==> src/rtl/uar_rx_arbiter.sv <==
// Merges NUM_CH receive channels into one tagged valid/ready byte stream; define
// UAR_ARB_FIXED_PRIO_EN for lowest-index-wins arbitration instead of round-robin.
module uar_rx_arbiter #(
  parameter int NUM_CH = 4,
  parameter int CH_W   = 2
) (
  input  logic                  clk_16x,
  input  logic                  rst_n,
  input  logic [NUM_CH-1:0]     ch_rdy,
  input  logic [NUM_CH*8-1:0]   ch_byte,
  output logic                  out_valid,
  input  logic                  out_ready,
  output logic [7:0]            out_byte,
  output logic [CH_W-1:0]       out_ch,
  output logic [NUM_CH-1:0]     ovr_flag,
  input  logic                  ovr_clr
);

  typedef enum logic [1:0] {IDLE, LOAD, WAIT} state_t;

  state_t              state_q, state_d;
  logic [NUM_CH-1:0]   rdy_q;
  logic [NUM_CH-1:0]   hold_vld_q, hold_vld_d;
  logic [7:0]          hold_byte_q [NUM_CH];
  logic [7:0]          hold_byte_d [NUM_CH];
  logic [NUM_CH-1:0]   ovr_q, ovr_d;
  logic                out_valid_q, out_valid_d;
  logic [7:0]          out_byte_q, out_byte_d;
  logic [CH_W-1:0]     out_ch_q, out_ch_d;

  logic [NUM_CH-1:0]   cap;
  logic [NUM_CH-1:0]   drain;
  logic [NUM_CH-1:0]   ovr_set;
  logic [CH_W-1:0]     sel;
  logic                found;
  int                  idx;

`ifndef UAR_ARB_FIXED_PRIO_EN
  logic [CH_W-1:0]     rr_ptr_q, rr_ptr_d;
`endif

  // Grant selection looks only at registered holding state.
  always_comb begin
    sel   = '0;
    found = 1'b0;
    idx   = 0;
    for (int k = 0; k < NUM_CH; k++) begin
`ifdef UAR_ARB_FIXED_PRIO_EN
      idx = k;
`else
      idx = int'(rr_ptr_q) + k;
      if (idx >= NUM_CH) idx = idx - NUM_CH;
`endif
      if (!found && hold_vld_q[idx]) begin
        found = 1'b1;
        sel   = CH_W'(idx);
      end
    end
  end

  always_comb begin
    cap         = ch_rdy & ~rdy_q;
    drain       = '0;
    ovr_set     = '0;
    hold_vld_d  = hold_vld_q;
    hold_byte_d = hold_byte_q;
    state_d     = state_q;
    out_valid_d = out_valid_q;
    out_byte_d  = out_byte_q;
    out_ch_d    = out_ch_q;
`ifndef UAR_ARB_FIXED_PRIO_EN
    rr_ptr_d    = rr_ptr_q;
`endif

    if (state_q == LOAD && found) drain[sel] = 1'b1;

    // A capture landing on the channel being drained reloads it instead of overrunning.
    for (int i = 0; i < NUM_CH; i++) begin
      if (cap[i]) begin
        if (hold_vld_q[i] && !drain[i]) begin
          ovr_set[i] = 1'b1;
        end else begin
          hold_byte_d[i] = ch_byte[8*i +: 8];
          hold_vld_d[i]  = 1'b1;
        end
      end else if (drain[i]) begin
        hold_vld_d[i] = 1'b0;
      end
    end

    ovr_d = (ovr_clr ? '0 : ovr_q) | ovr_set;

    case (state_q)
      IDLE: begin
        if (|hold_vld_d) state_d = LOAD;
      end
      LOAD: begin
        out_byte_d  = hold_byte_q[sel];
        out_ch_d    = sel;
        out_valid_d = 1'b1;
`ifndef UAR_ARB_FIXED_PRIO_EN
        rr_ptr_d    = (sel == CH_W'(NUM_CH - 1)) ? '0 : sel + CH_W'(1);
`endif
        state_d     = WAIT;
      end
      WAIT: begin
        if (out_ready) begin
          out_valid_d = 1'b0;
          state_d     = IDLE;
        end
      end
      default: state_d = IDLE;
    endcase
  end

  always_ff @(posedge clk_16x or negedge rst_n) begin
    if (!rst_n) begin
      state_q     <= IDLE;
      rdy_q       <= '0;
      hold_vld_q  <= '0;
      ovr_q       <= '0;
      out_valid_q <= 1'b0;
      out_byte_q  <= '0;
      out_ch_q    <= '0;
      for (int i = 0; i < NUM_CH; i++) hold_byte_q[i] <= '0;
`ifndef UAR_ARB_FIXED_PRIO_EN
      rr_ptr_q    <= '0;
`endif
    end else begin
      state_q     <= state_d;
      rdy_q       <= ch_rdy;
      hold_vld_q  <= hold_vld_d;
      ovr_q       <= ovr_d;
      out_valid_q <= out_valid_d;
      out_byte_q  <= out_byte_d;
      out_ch_q    <= out_ch_d;
      for (int i = 0; i < NUM_CH; i++) hold_byte_q[i] <= hold_byte_d[i];
`ifndef UAR_ARB_FIXED_PRIO_EN
      rr_ptr_q    <= rr_ptr_d;
`endif
    end
  end

  assign out_valid = out_valid_q;
  assign out_byte  = out_byte_q;
  assign out_ch    = out_ch_q;
  assign ovr_flag  = ovr_q;

endmodule

==> config.mk <==
export PLATFORM = asap7
export DESIGN_NAME = uar_rx_arbiter
export DESIGN_NICKNAME = d
export VERILOG_FILES = /design/src/rtl/uar_rx_arbiter.sv
export SDC_FILE = /design/constraint.sdc
export NUM_CORES = 1
export LEC_CHECK = 0
export ABC_CLOCK_PERIOD_IN_PS = 521
export BUFFER_PORTS_ARGS = -buffer_cell BUFx2_ASAP7_75t_R
export CORE_MARGIN = 1.2
export CORE_UTILIZATION = 40
export CORNER = BC
export DETAILED_ROUTE_END_ITERATION = 16
export MAX_ROUTING_LAYER = M5
export PLACE_DENSITY_LB_ADDON = 0.05
export SYNTH_ARGS = -nofsm -noshare
export SYNTH_HDL_FRONTEND = slang
export SYNTH_SLANG_ARGS = --single-unit
==> constraint.sdc <==
# times in ps, capacitances in fF
create_clock -name clk_16x -period 521 [get_ports clk_16x]
set_input_delay 26.05 -clock clk_16x [delete_from_list [all_inputs] [get_ports clk_16x]]
set_output_delay 26.05 -clock clk_16x [all_outputs]
set_load 0.5 [all_outputs]
# == Word-level counts from Yosys, hierarchy flattened ==
# Index checks and enable logic that the tools add are counted.
# op_classes
bitwise_logic,8
addsub,8
order_cmp,11
n_mux,57
eq_ne,5
n_reduce_logical,25
# op_table
cell,count
"< comparator 32 x 4 -> 1 bit, second input constant",4
2-to-1 mux 32 bit,4
2-to-1 mux 1 bit,34
binary-select mux 8 bit (select 2 bit),1
2-to-1 mux 8 bit,2
2-to-1 mux 2 bit,7
"greater-or-equal comparator 3 bit, second input constant",4
AND reduction 2 bit,6
"subtractor 3 x 3 -> 4 bit, second input constant",3
logical AND 1 bit,9
binary-select mux 1 bit (select 2 bit),4
2-to-1 mux 4 bit,2
logical NOT 1 bit,7
"adder 2 x 2 -> 3 bit, second input constant",2
case mux 2 bit (3 select lines),1
bitwise AND 4 bit,1
"== test 2 bit, second input constant",2
"inequality test 2 bit, second input constant",2
NOT 1 bit,4
NOT 4 bit,1
bitwise OR 4 bit,1
OR reduction 4 bit,1
"subtractor 2 x 3 -> 4 bit, second input constant",1
"adder 2 x 1 -> 3 bit, second input constant",1
10 further kinds,10
# totals
in_bits,40
ff_bits,59

# == Logic depth before layout (Yosys ltp) ==
# Gate-level depths: netlist of the first run.
# depth
word_depth,27
depth_mapped,8

# == Least setup slack after synthesis of the first run ==
# Ideal clock, no wire load.
# synth_timing
kind,register -> register
start,register hold_vld_q[1]
end,register rr_ptr_q[1]
arrival_ps,195.3
setup_ps,14.7
path_slack_ps,311.0
period_less_slack_ps,210.0
stages_incl_launch_ff,7
path_buffers,1
cell_sequence,DFFASRHQNx1 -> BUFx6f -> INVx3 -> AOI221x1 -> NAND3x2 -> XNOR2x2 -> OA21x2
# synth_via
elab_chain_cells,15
word_cells_on_any_way,28
cone_classes,add/sub (1); eq/ne (1); mux (20); reduce/logical (6)
# synth_rtl
item,line_no,source
"start, declared",23,"logic [NUM_CH-1:0] hold_vld_q, hold_vld_d;"
"start signal, assigned",132,hold_vld_q <= hold_vld_d;
binary-select mux 1 bit (select 2 bit),54,if (!found && hold_vld_q[idx]) begin
2-to-1 mux 1 bit (not written as such) (2 in a row),54,
2-to-1 mux 1 bit,54,
logical NOT 1 bit,54,
logical AND 1 bit,54,
2-to-1 mux 1 bit,54,
logical NOT 1 bit,54,
logical AND 1 bit,54,
2-to-1 mux 1 bit,54,
logical NOT 1 bit,54,
logical AND 1 bit,54,
2-to-1 mux 2 bit *,54,
adder 2 x 1 -> 2 bit or == test 2 bit (tied branches),102,rr_ptr_d = (sel == CH_W'(NUM_CH - 1)) ? '0 : sel + CH_W'(1);
2-to-1 mux 2 bit *,102,
"end signal, assigned",139,rr_ptr_q <= rr_ptr_d;
"end, declared",39,"logic [CH_W-1:0] rr_ptr_q, rr_ptr_d;"
# Mark *: on every way between the ends. The rest lies on a longest branch, timed or not. The select of a mux whose other input is x is not followed.
# A chain may end at the register's enable or synchronous reset.

# == Worst setup path after layout of the first run ==
# layout_timing
start,register hold_vld_q[3]
end,register rr_ptr_q[1]
# The elaborated chain is that of the path after synthesis.

==> impl_metrics.yaml, run 1 <==
critical_path:
  cp_data_required_time_ps: 552
  start_kind: "register"
  reg2reg_depth: 5
  crit_arrival_ps: 301
  worst-path-max-fanout: 14
  regToRegEndpoint: "rr_ptr_q[1]"
  worst_setup_path_end_kind: "register"
  reg2reg_slack_ps: 251
  r2r-start: "hold_vld_q[3]"
  worstSetupPathType: "reg2reg"
clock_network:
  cts_tree: "built"
  path_clk_slew_ps: 14
  cts_resized: 0
  root_buffer: "BUFx4"
  cts_made_buffers: 9
  cts_buffer_depth: 2
  hold_buffers: 25
  clkSinkCount: 59
  cts_setup_buffers: 0
  cts_max_level: 3
  clk_latency_ps: 45
cells_and_area:
  fin_util_pct: 51.7
  design_area_um2: 59.0
  multiInputGateArea_um2: 21.5
  area_growth_pct: 24.1
  antennaDiodeCount: 0
  final_nets: 477
  fillers: 627
  drive_above_1_share_pct: 37.6
  seq_area_um2: 22.4
route:
  wl_m4_um: 63
  route.layer.m2.wl_um: 435
  vias: 3325
  drt-total-wl_um: 979
  routed_via_density: 6.39
  route.m3.wl_um: 449
  drc: 0
  drtIter0Drc: 88
  final_antenna_net_count: 0
  drt_pre_antenna_iters: 4
  wl_per_cell_um: 1.88
worst_hold_path:
  min_path_cells: 3
  worstHoldEndpoint: "hold_byte_q[6]"
  min_from: "ch_byte[30]"
  min_path_type: "in2reg"
sta:
  period_share_pct: 51.8
  hold_viol_final: 0
  setup_viol: 0
  worst_pin_slew_ps: 199
  finalMaxSlewViolations: 0
  setup_slack_ps: 251
  whs_ps: 1.80
  setup_tns_ps: 0
  finClkSkew_ps: 2.72
  max_freq_mhz: 3710
  rsz0062_at_grt: "false"
  finalCriticalPeriod_ps: 270
  relSlewSlack_pct: 37.8
yosys:
  avgSynthCellArea_um2: 0.159
  netlist_area_um2: 47.6
  syn_inst: 300
  ys_seq_elements: 59
  ys_async_sr_fraction_pct: 100
  seq_area_frac_synth_pct: 47.0
  synth_ff_type: "DFFASRHQNx1"
  synthDistinctLibCells: 34
  yosysWarnings: 1
grt:
  grt_pass1_wl_mm: 1.57
  overflow: 0
  grt_max_degree: 60
  grt_pass1_vias: 3099
  grt_usage_pct: 8.99
die:
  die_area_um2: 177
  core_area_um2: 114
  io_pins: 55
  initial_utilization_pct: 41.6
  rows: 39
  die_x_um: 13.3
  dieHeight_um: 13.3
place:
  hpwl_um: 744
  gp_congestion: 0.622
  dp_slack_ps: 254
  io_buffers: 54
  place_area_um2: 54.8
power:
  power_density_mw_per_mm2: 16900
  p_leak_nw: 26.1
  ir_drop_uv: 6370
flow_run:
  cap_violations: 0
outcome:
  status: "complete, no violations"
-- cell families (layout without fill, tap and decap cells) --
kind of cell,after synthesis,after routing,synth area share [%]
AOI/OAI and AO/OA,113,113,32.5
buffers and inverters,66,150,7.78
DFF,59,59,47.0
and+or+nand+nor,59,59,11.9
xor gates and xnor gates,2,2,0.674
other,1,59,0.0919
-- report_power, final --
group	leakage, nW	total, W	internal (W)	switching (W)
registers	7.00	0.000365	0.000285	0.0000796
logic	17.5	0.000483	0.000236	0.000247
clock network	1.61	0.000152	0.0000929	0.0000594
-- registers in the layout, indices dropped and copies added (netlist names) --
| register | count |
|---|---|
| hold_vld_q | 4 |
| rr_ptr_q | 2 |
| hold_byte_q | 32 |
| out_valid | 1 |
| state_q | 2 |
| rdy_q | 4 |
| ovr_flag | 4 |
| out_byte | 8 |
| out_ch | 2 |
-- stage by stage --
| stage | power (W) | instances |
|---|---|---|
| detailed placement | 0.000847 | 473 |
| finish | 0.00100 | 520 |
| CTS | 0.00100 | 514 |
| global route | 0.00104 | 520 |
| global placement | 0.000843 | 473 |
| floorplan | 0.000780 | 358 |
-- cell usage after synthesis, drive strengths merged, types with 3 or more instances --
cell       count  area (µm²)
INV           49        2.17
DFFASRHQN     59        22.4
OR3            5       0.437
AO32           3       0.350
NAND2         16        1.40
AOI221         6        1.22
AO211         15        3.50
BUF           17        1.53
AOI22          7        1.02
AND4           9       0.919
OA21          16        1.63
AO21          26        2.27
OAI21          7       0.816
AOI21          3       0.350
OR2            3       0.262
AO221          3       0.437
AND3           7       0.612
AND2           9       0.846
OAI22          8        1.17
OA211         14        1.63
NOR2           3       0.262
OR4            5       0.510
-- routing by layer --
metal | track usage [%] | up-vias | share of wire [%]
M3 | 12.6 | 174 | 46
M6 | - | 0 | 0
M4 | 2.17 | 33 | 6.4
M2 | 17.1 | 1838 | 44
M1 | - | 1280 | -
M7 | - | - | 0
M5 | 2.12 | 0 | 3.2
-- worst max-delay path: stages, from the launching register on --
cell and delay [ps]:
DFFASRHQNx1 61, INVx1 50, OR3x1 61, NAND3x2 39, XNOR2x2 28, OA21x2 15
-- placed cells by master, fill, tap and decap left out --
cell type / n
AO221x1: 3
OA31x2: 2
AND2x4: 1
BUFx8: 4
OAI21x1: 7
BUFx4: 9
AO31x2: 2
OR4x1: 5
AO21x1: 26
BUFx2: 87
AO32x1: 3
TIEHIx1: 59
AOI21x1: 3
AOI221x1: 6
OA211x2: 14
OAI22x1: 8
AOI22x1: 7
AND5x1: 1
OR3x1: 5
OA21x2: 16
AOI211x1: 1
INVx3: 1
NAND2x1: 16
NAND3x2: 1
DFFASRHQNx1: 59
OR2x2: 3
XNOR2x2: 2
AND4x1: 9
NOR2x1: 3
AO211x2: 15
INVx1: 48
AND3x1: 7
BUFx12: 1
AND2x2: 8
-- final cells by class --
type                    instances  share of cell area, %
clock buffers                  16                   3.38
inverters                      49                   3.68
multi-input cells             174                   36.3
flip-flops and latches         59                   37.9
well taps                      78                   3.85
tie cells                      59                   4.37
repair buffers                 85                   10.5
-- how the worst max path moves through the flow --
stage,startpoint,slack (ps),to
5_1_grt,hold_vld_q[3],241,rr_ptr_q[1]
3_5_place_dp,hold_vld_q[3],254,rr_ptr_q[1]
6_report,hold_vld_q[3],251,rr_ptr_q[1]
3_3_place_gp,hold_vld_q[3],259,rr_ptr_q[1]
4_1_cts,hold_vld_q[3],252,rr_ptr_q[1]
2_1_floorplan,hold_vld_q[1],311,rr_ptr_q[1]
(Power assumes the default switching activity.)
==> run 2: changes to the inputs <==
--- a/config.mk
+++ b/config.mk
@@ -5,7 +5,7 @@
 export SDC_FILE = /design/constraint.sdc
 export NUM_CORES = 1
 export LEC_CHECK = 0
-export ABC_CLOCK_PERIOD_IN_PS = 521
+export ABC_CLOCK_PERIOD_IN_PS = 255
 export BUFFER_PORTS_ARGS = -buffer_cell BUFx2_ASAP7_75t_R
 export CORE_MARGIN = 1.2
 export CORE_UTILIZATION = 40
==> constraint.sdc (replaced) <==
# times in ps, capacitances in fF
create_clock -name clk_16x -period 255 [get_ports clk_16x]
set_input_delay 12.75 -clock clk_16x [delete_from_list [all_inputs] [get_ports clk_16x]]
set_output_delay 12.75 -clock clk_16x [all_outputs]
set_load 0.5 [all_outputs]
==> impl_metrics.yaml, run 2 (synthesis results as in run 1) <==
clock_network:
  root_buffer: "BUFx4"
  path_clk_slew_ps: 15
  cts_max_level: 3
  cts_resized: 0
  cts_buffer_depth: 2
  cts_tree: "built"
  cts_setup_buffers: 0
  clk_latency_ps: 46
  cts_made_buffers: 9
  clkSinkCount: 59
  hold_buffers: 68
cells_and_area:
  multiInputGateArea_um2: 21.5
  fillers: 606
  area_growth_pct: 32.9
  largest_reg_flops: 32
  design_area_um2: 63.2
  drive_above_1_share_pct: 44.2
  antennaDiodeCount: 0
  layout_commonest_cell: "BUFx2"
  final_nets: 530
  largest-register: "hold_byte_q"
  seq_area_um2: 22.4
  layout_common_cells: "129 x BUFx2, 59 x DFFASRHQNx1, 59 x TIEHIx1, 48 x INVx1, 26 x AO21x1"
die:
  die_x_um: 13.3
  die_area_um2: 177
  initial_utilization_pct: 41.6
  core_area_um2: 114
  dieHeight_um: 13.3
  io_pins: 55
  rows: 39
route:
  drtIter0Drc: 110
  drt_pre_antenna_iters: 4
  route.layer.m2.wl_um: 443
  wl_m4_um: 62
  drt-total-wl_mm: 1.02
  route.m3.wl_um: 468
  drc: 0
  routed_via_density: 6.27
  vias: 3592
  wl_per_cell_um: 1.77
  final_antenna_net_count: 0
critical_path:
  start_kind: "register"
  reg2reg_depth: 6
  worst-path-max-fanout: 9
  r2r-start: "rr_ptr_q[1]"
  regToRegEndpoint: "out_byte[0]"
  reg2reg_slack_ps: 33
  worst_setup_path_end_kind: "register"
  cp_data_required_time_ps: 288
  crit_arrival_ps: 255
  worstSetupPathType: "reg2reg"
sta:
  rsz0062_at_grt: "false"
  setup_tns_ps: 0
  hold_viol_final: 0
  max_freq_mhz: 4510
  finClkSkew_ps: 3.03
  relSlewSlack_pct: 54.8
  worst_pin_slew_ps: 145
  finalMaxSlewViolations: 0
  finalCriticalPeriod_ps: 222
  period_share_pct: 86.9
  setup_viol: 0
power:
  ir_drop_uv: 12900
  p_leak_nw: 29.1
  power_density_mw_per_mm2: 33300
place:
  hpwl_um: 745
  io_buffers: 54
  gp_congestion: 0.657
  place_area_um2: 55.6
grt:
  overflow: 0
  grt_usage_pct: 9.31
  grt_pass1_wl_mm: 1.61
  grt_max_degree: 60
  grt_pass1_vias: 3275
worst_hold_path:
  min_path_cells: 4
  worstHoldEndpoint: "rdy_q[2]"
  min_from: "ch_rdy[2]"
  min_path_type: "in2reg"
outcome:
  status: "complete, no violations"
flow_run:
  cap_violations: 0
## run 2: area by class of cell
cell class	instances	area share, %
multi-input cells	174	33.9
clock buffers	14	3.11
tie cells	59	4.08
clock inverters	2	0.231
flip-flops and latches	59	35.4
inverters	49	3.44
well taps	78	3.60
repair buffers	138	16.2
## run 2: power by group
group	switching (W)	leakage [nW]	total [W]	internal, W
sequential	0.000134	7.00	0.000716	0.000581
combinational	0.000543	20.4	0.00106	0.000514
clock	0.000131	1.77	0.000333	0.000201
total	0.000808	29.1	0.00211	0.00130
## run 2: how the worst max path moves through the flow
stage	to	depth (start not counted)	startpoint
after floorplan	rr_ptr_q[1]	6	hold_vld_q[1]
after global placement	out_byte[0]	6	rr_ptr_q[1]
after detailed placement	out_byte[0]	6	rr_ptr_q[1]
after CTS	rr_ptr_q[0]	6	rr_ptr_q[1]
after global routing	rr_ptr_q[0]	6	rr_ptr_q[1]
final	out_byte[0]	6	rr_ptr_q[1]
## run 2: per-stage QoR
step                      setup slack, ps  cells  hold WS (ps)  power [W]  util [%]
final                                33.4    573          2.09    0.00211      55.3
after global routing                 25.4    573        0.0435    0.00218      55.3
after CTS                            34.7    566         0.159    0.00211      54.9
after detailed placement             36.8    482          14.9    0.00176      48.7
after global placement               37.8    482          14.6    0.00176      48.7
after floorplan                      45.0    358         -4.15    0.00159         -
## run 2: worst max-delay path, cell delays in order (launching register included)
cell         delay (ps)
DFFASRHQNx1          61
BUFx3                28
INVx1                12
AND3x1               16
AOI221x1             35
AND5x1               36
OA31x2               20
## run 2: routing by layer
layer | vias up | GRT usage (%) | share of wire [%]
M1 | 1386 | - | -
M2 | 1985 | 17.6 | 44
M3 | 181 | 12.8 | 46
M4 | 40 | 2.22 | 6.1
M5 | 0 | 2.74 | 4.0
M6 | 0 | - | 0
M7 | - | - | 0
==> run 3: changes to the inputs <==
--- a/config.mk
+++ b/config.mk
@@ -7,6 +7,8 @@
 export LEC_CHECK = 0
 export ABC_CLOCK_PERIOD_IN_PS = 255
 export BUFFER_PORTS_ARGS = -buffer_cell BUFx2_ASAP7_75t_R
+export CELL_PAD_IN_SITES_DETAIL_PLACEMENT = 2
+export CELL_PAD_IN_SITES_GLOBAL_PLACEMENT = 2
 export CORE_MARGIN = 1.2
 export CORE_UTILIZATION = 40
 export CORNER = BC
==> impl_metrics.yaml, run 3 (synthesis results as in run 1) <==
outcome:
  status: "complete, but fails checks"
  violations: "negative hold slack"
cells_and_area:
  multiInputGateArea_um2: 21.5
  fin_util_pct: 54.6
  largest-register: "hold_byte_q"
  seq_area_um2: 22.4
  antennaDiodeCount: 0
  area_growth_pct: 31.1
  layout_common_cells: "128 x BUFx2, 59 x DFFASRHQNx1, 59 x TIEHIx1, 48 x INVx1, 26 x AO21x1"
  fillers: 814
  drive_above_1_share_pct: 43.7
  largest_reg_flops: 32
  layout_commonest_cell: "BUFx2"
  final_nets: 529
die:
  die_area_um2: 177
  initial_utilization_pct: 41.6
  dieHeight_um: 13.3
  die_x_um: 13.3
  rows: 39
  core_area_um2: 114
  io_pins: 55
grt:
  grt_usage_pct: 12.1
  grt_pass1_wl_mm: 2.06
  grt_max_degree: 37
  overflow: 0
  grt_pass1_vias: 3735
sta:
  setup_viol: 0
  relSlewSlack_pct: 61.0
  period_share_pct: 90.1
  finClkSkew_ps: 3.09
  worst_pin_slew_ps: 125
  finalCriticalPeriod_ps: 230
  whs_ps: -1.92
  rsz0062_at_grt: "false"
  max_freq_mhz: 4350
  hold_viol_final: 5
  finalMaxSlewViolations: 0
  setup_tns_ps: 0
critical_path:
  crit_chain: "OR2x2 > OR3x1 > NAND3x2 > XNOR2x2 > OA21x2"
  cpMaxStageDelayCell: "DFFASRHQNx1"
  worst_path_largest_cell_delay_ps: 57
  worst_setup_path_end_kind: "register"
  worst-path-max-fanout: 13
  worstSetupPathType: "reg2reg"
  path_buf_inv: 0
  cpLargestDelayFamily: "simple AND/OR/NAND/NOR gates"
  crit_arrival_ps: 264
  start_kind: "register"
  cp_data_required_time_ps: 290
route:
  drt_pre_antenna_iters: 4
  wl_per_cell_um: 2.37
  routed_via_density: 6.66
  drt-total-wl_mm: 1.35
  drc: 0
  vias: 3783
  drtIter0Drc: 81
  final_antenna_net_count: 0
power:
  p_leak_nw: 28.3
  power_density_mw_per_mm2: 32800
  ir_drop_uv: 9870
clock_network:
  root_buffer: "BUFx4"
  cts_resized: 0
  cts_made_buffers: 9
  path_clk_slew_ps: 15
  clkSinkCount: 59
  cts_tree: "built"
  cts_max_level: 3
  cts_buffer_depth: 2
  clk_latency_ps: 46
place:
  io_buffers: 54
  hpwl_um: 829
  gp_congestion: 0.645
flow_run:
  cap_violations: 0
worst_hold_path:
  min_path_type: "in2async"
## run 3: cell types whose count changed in the layout (fill, tap and decap cells not counted)
| cell | change |
|---|---|
| BUFx3 | +2 |
| INVx3 | -2 |
| BUFx12 | -2 |
| BUFx8 | -2 |
| BUFx2 | -1 |
## run 3: repair_timing
action                    in CTS  in global routing
hold endpoints to repair      71                  6
setup buffers                  0                  0
hold buffers                  66                  6
## run 3: layout make-up
cell class                      instances  share of cell area [%]
Tie cell                               59                    4.14
Sequential cell                        59                    35.9
Multi-Input combinational cell        174                    34.4
Tap cell                               78                    3.65
Inverter                               49                    3.48
Clock buffer                           12                    2.08
Timing Repair Buffer                  137                    16.4
## run 3: path summary, 6_finish.rpt
check | cells after the start | slack, ps | start | endpoint
worst max register to register | 5 | 25 | rr_ptr_q[1] | rr_ptr_q[1]
worst min register to register | 1 | 39 | out_ch[0] | out_ch[0]
min in group clk_16x | 4 | 2 | ch_rdy[0] | rdy_q[0]
max in group asynchronous | 3 | 187 | rst_n | hold_vld_q[3]
worst min-delay path | 2 | -2 | rst_n | hold_byte_q[23]
worst max-delay path | 5 | 25 | rr_ptr_q[1] | rr_ptr_q[1]
## run 3: where the power goes
group          total, W  leakage (nW)  switching [W]  internal, W
clock          0.000240          1.00       0.000119     0.000120
sequential     0.000708          7.00       0.000127     0.000581
combinational   0.00110          20.3       0.000581     0.000518
total           0.00205          28.3       0.000827      0.00122
## run 3: layer usage
| layer | track usage, % | up-vias | wire length (µm) |
|---|---|---|---|
| M1 | - | 1380 | - |
| M2 | 20.5 | 2159 | 534 |
| M3 | 18.8 | 202 | 677 |
| M4 | 2.80 | 42 | 93 |
| M5 | 3.24 | 0 | 43 |
| M6 | - | 0 | 0 |
| M7 | - | - | 0 |
## run 3: per-stage QoR
stage | hold slack, ps | std cells | instance area [µm²] | total power, W | setup WS [ps]
after floorplan | -4.15 | 358 | 50.1 | 0.00159 | 45.0
after global placement | 14.7 | 484 | 55.8 | 0.00176 | 35.4
after detailed placement | 14.9 | 484 | 55.8 | 0.00177 | 32.2
after CTS | 0.211 | 562 | 61.9 | 0.00203 | 30.8
after global routing | 0.0844 | 568 | 62.4 | 0.00212 | 21.6
final | -1.92 | 568 | 62.4 | 0.00205 | 25.4
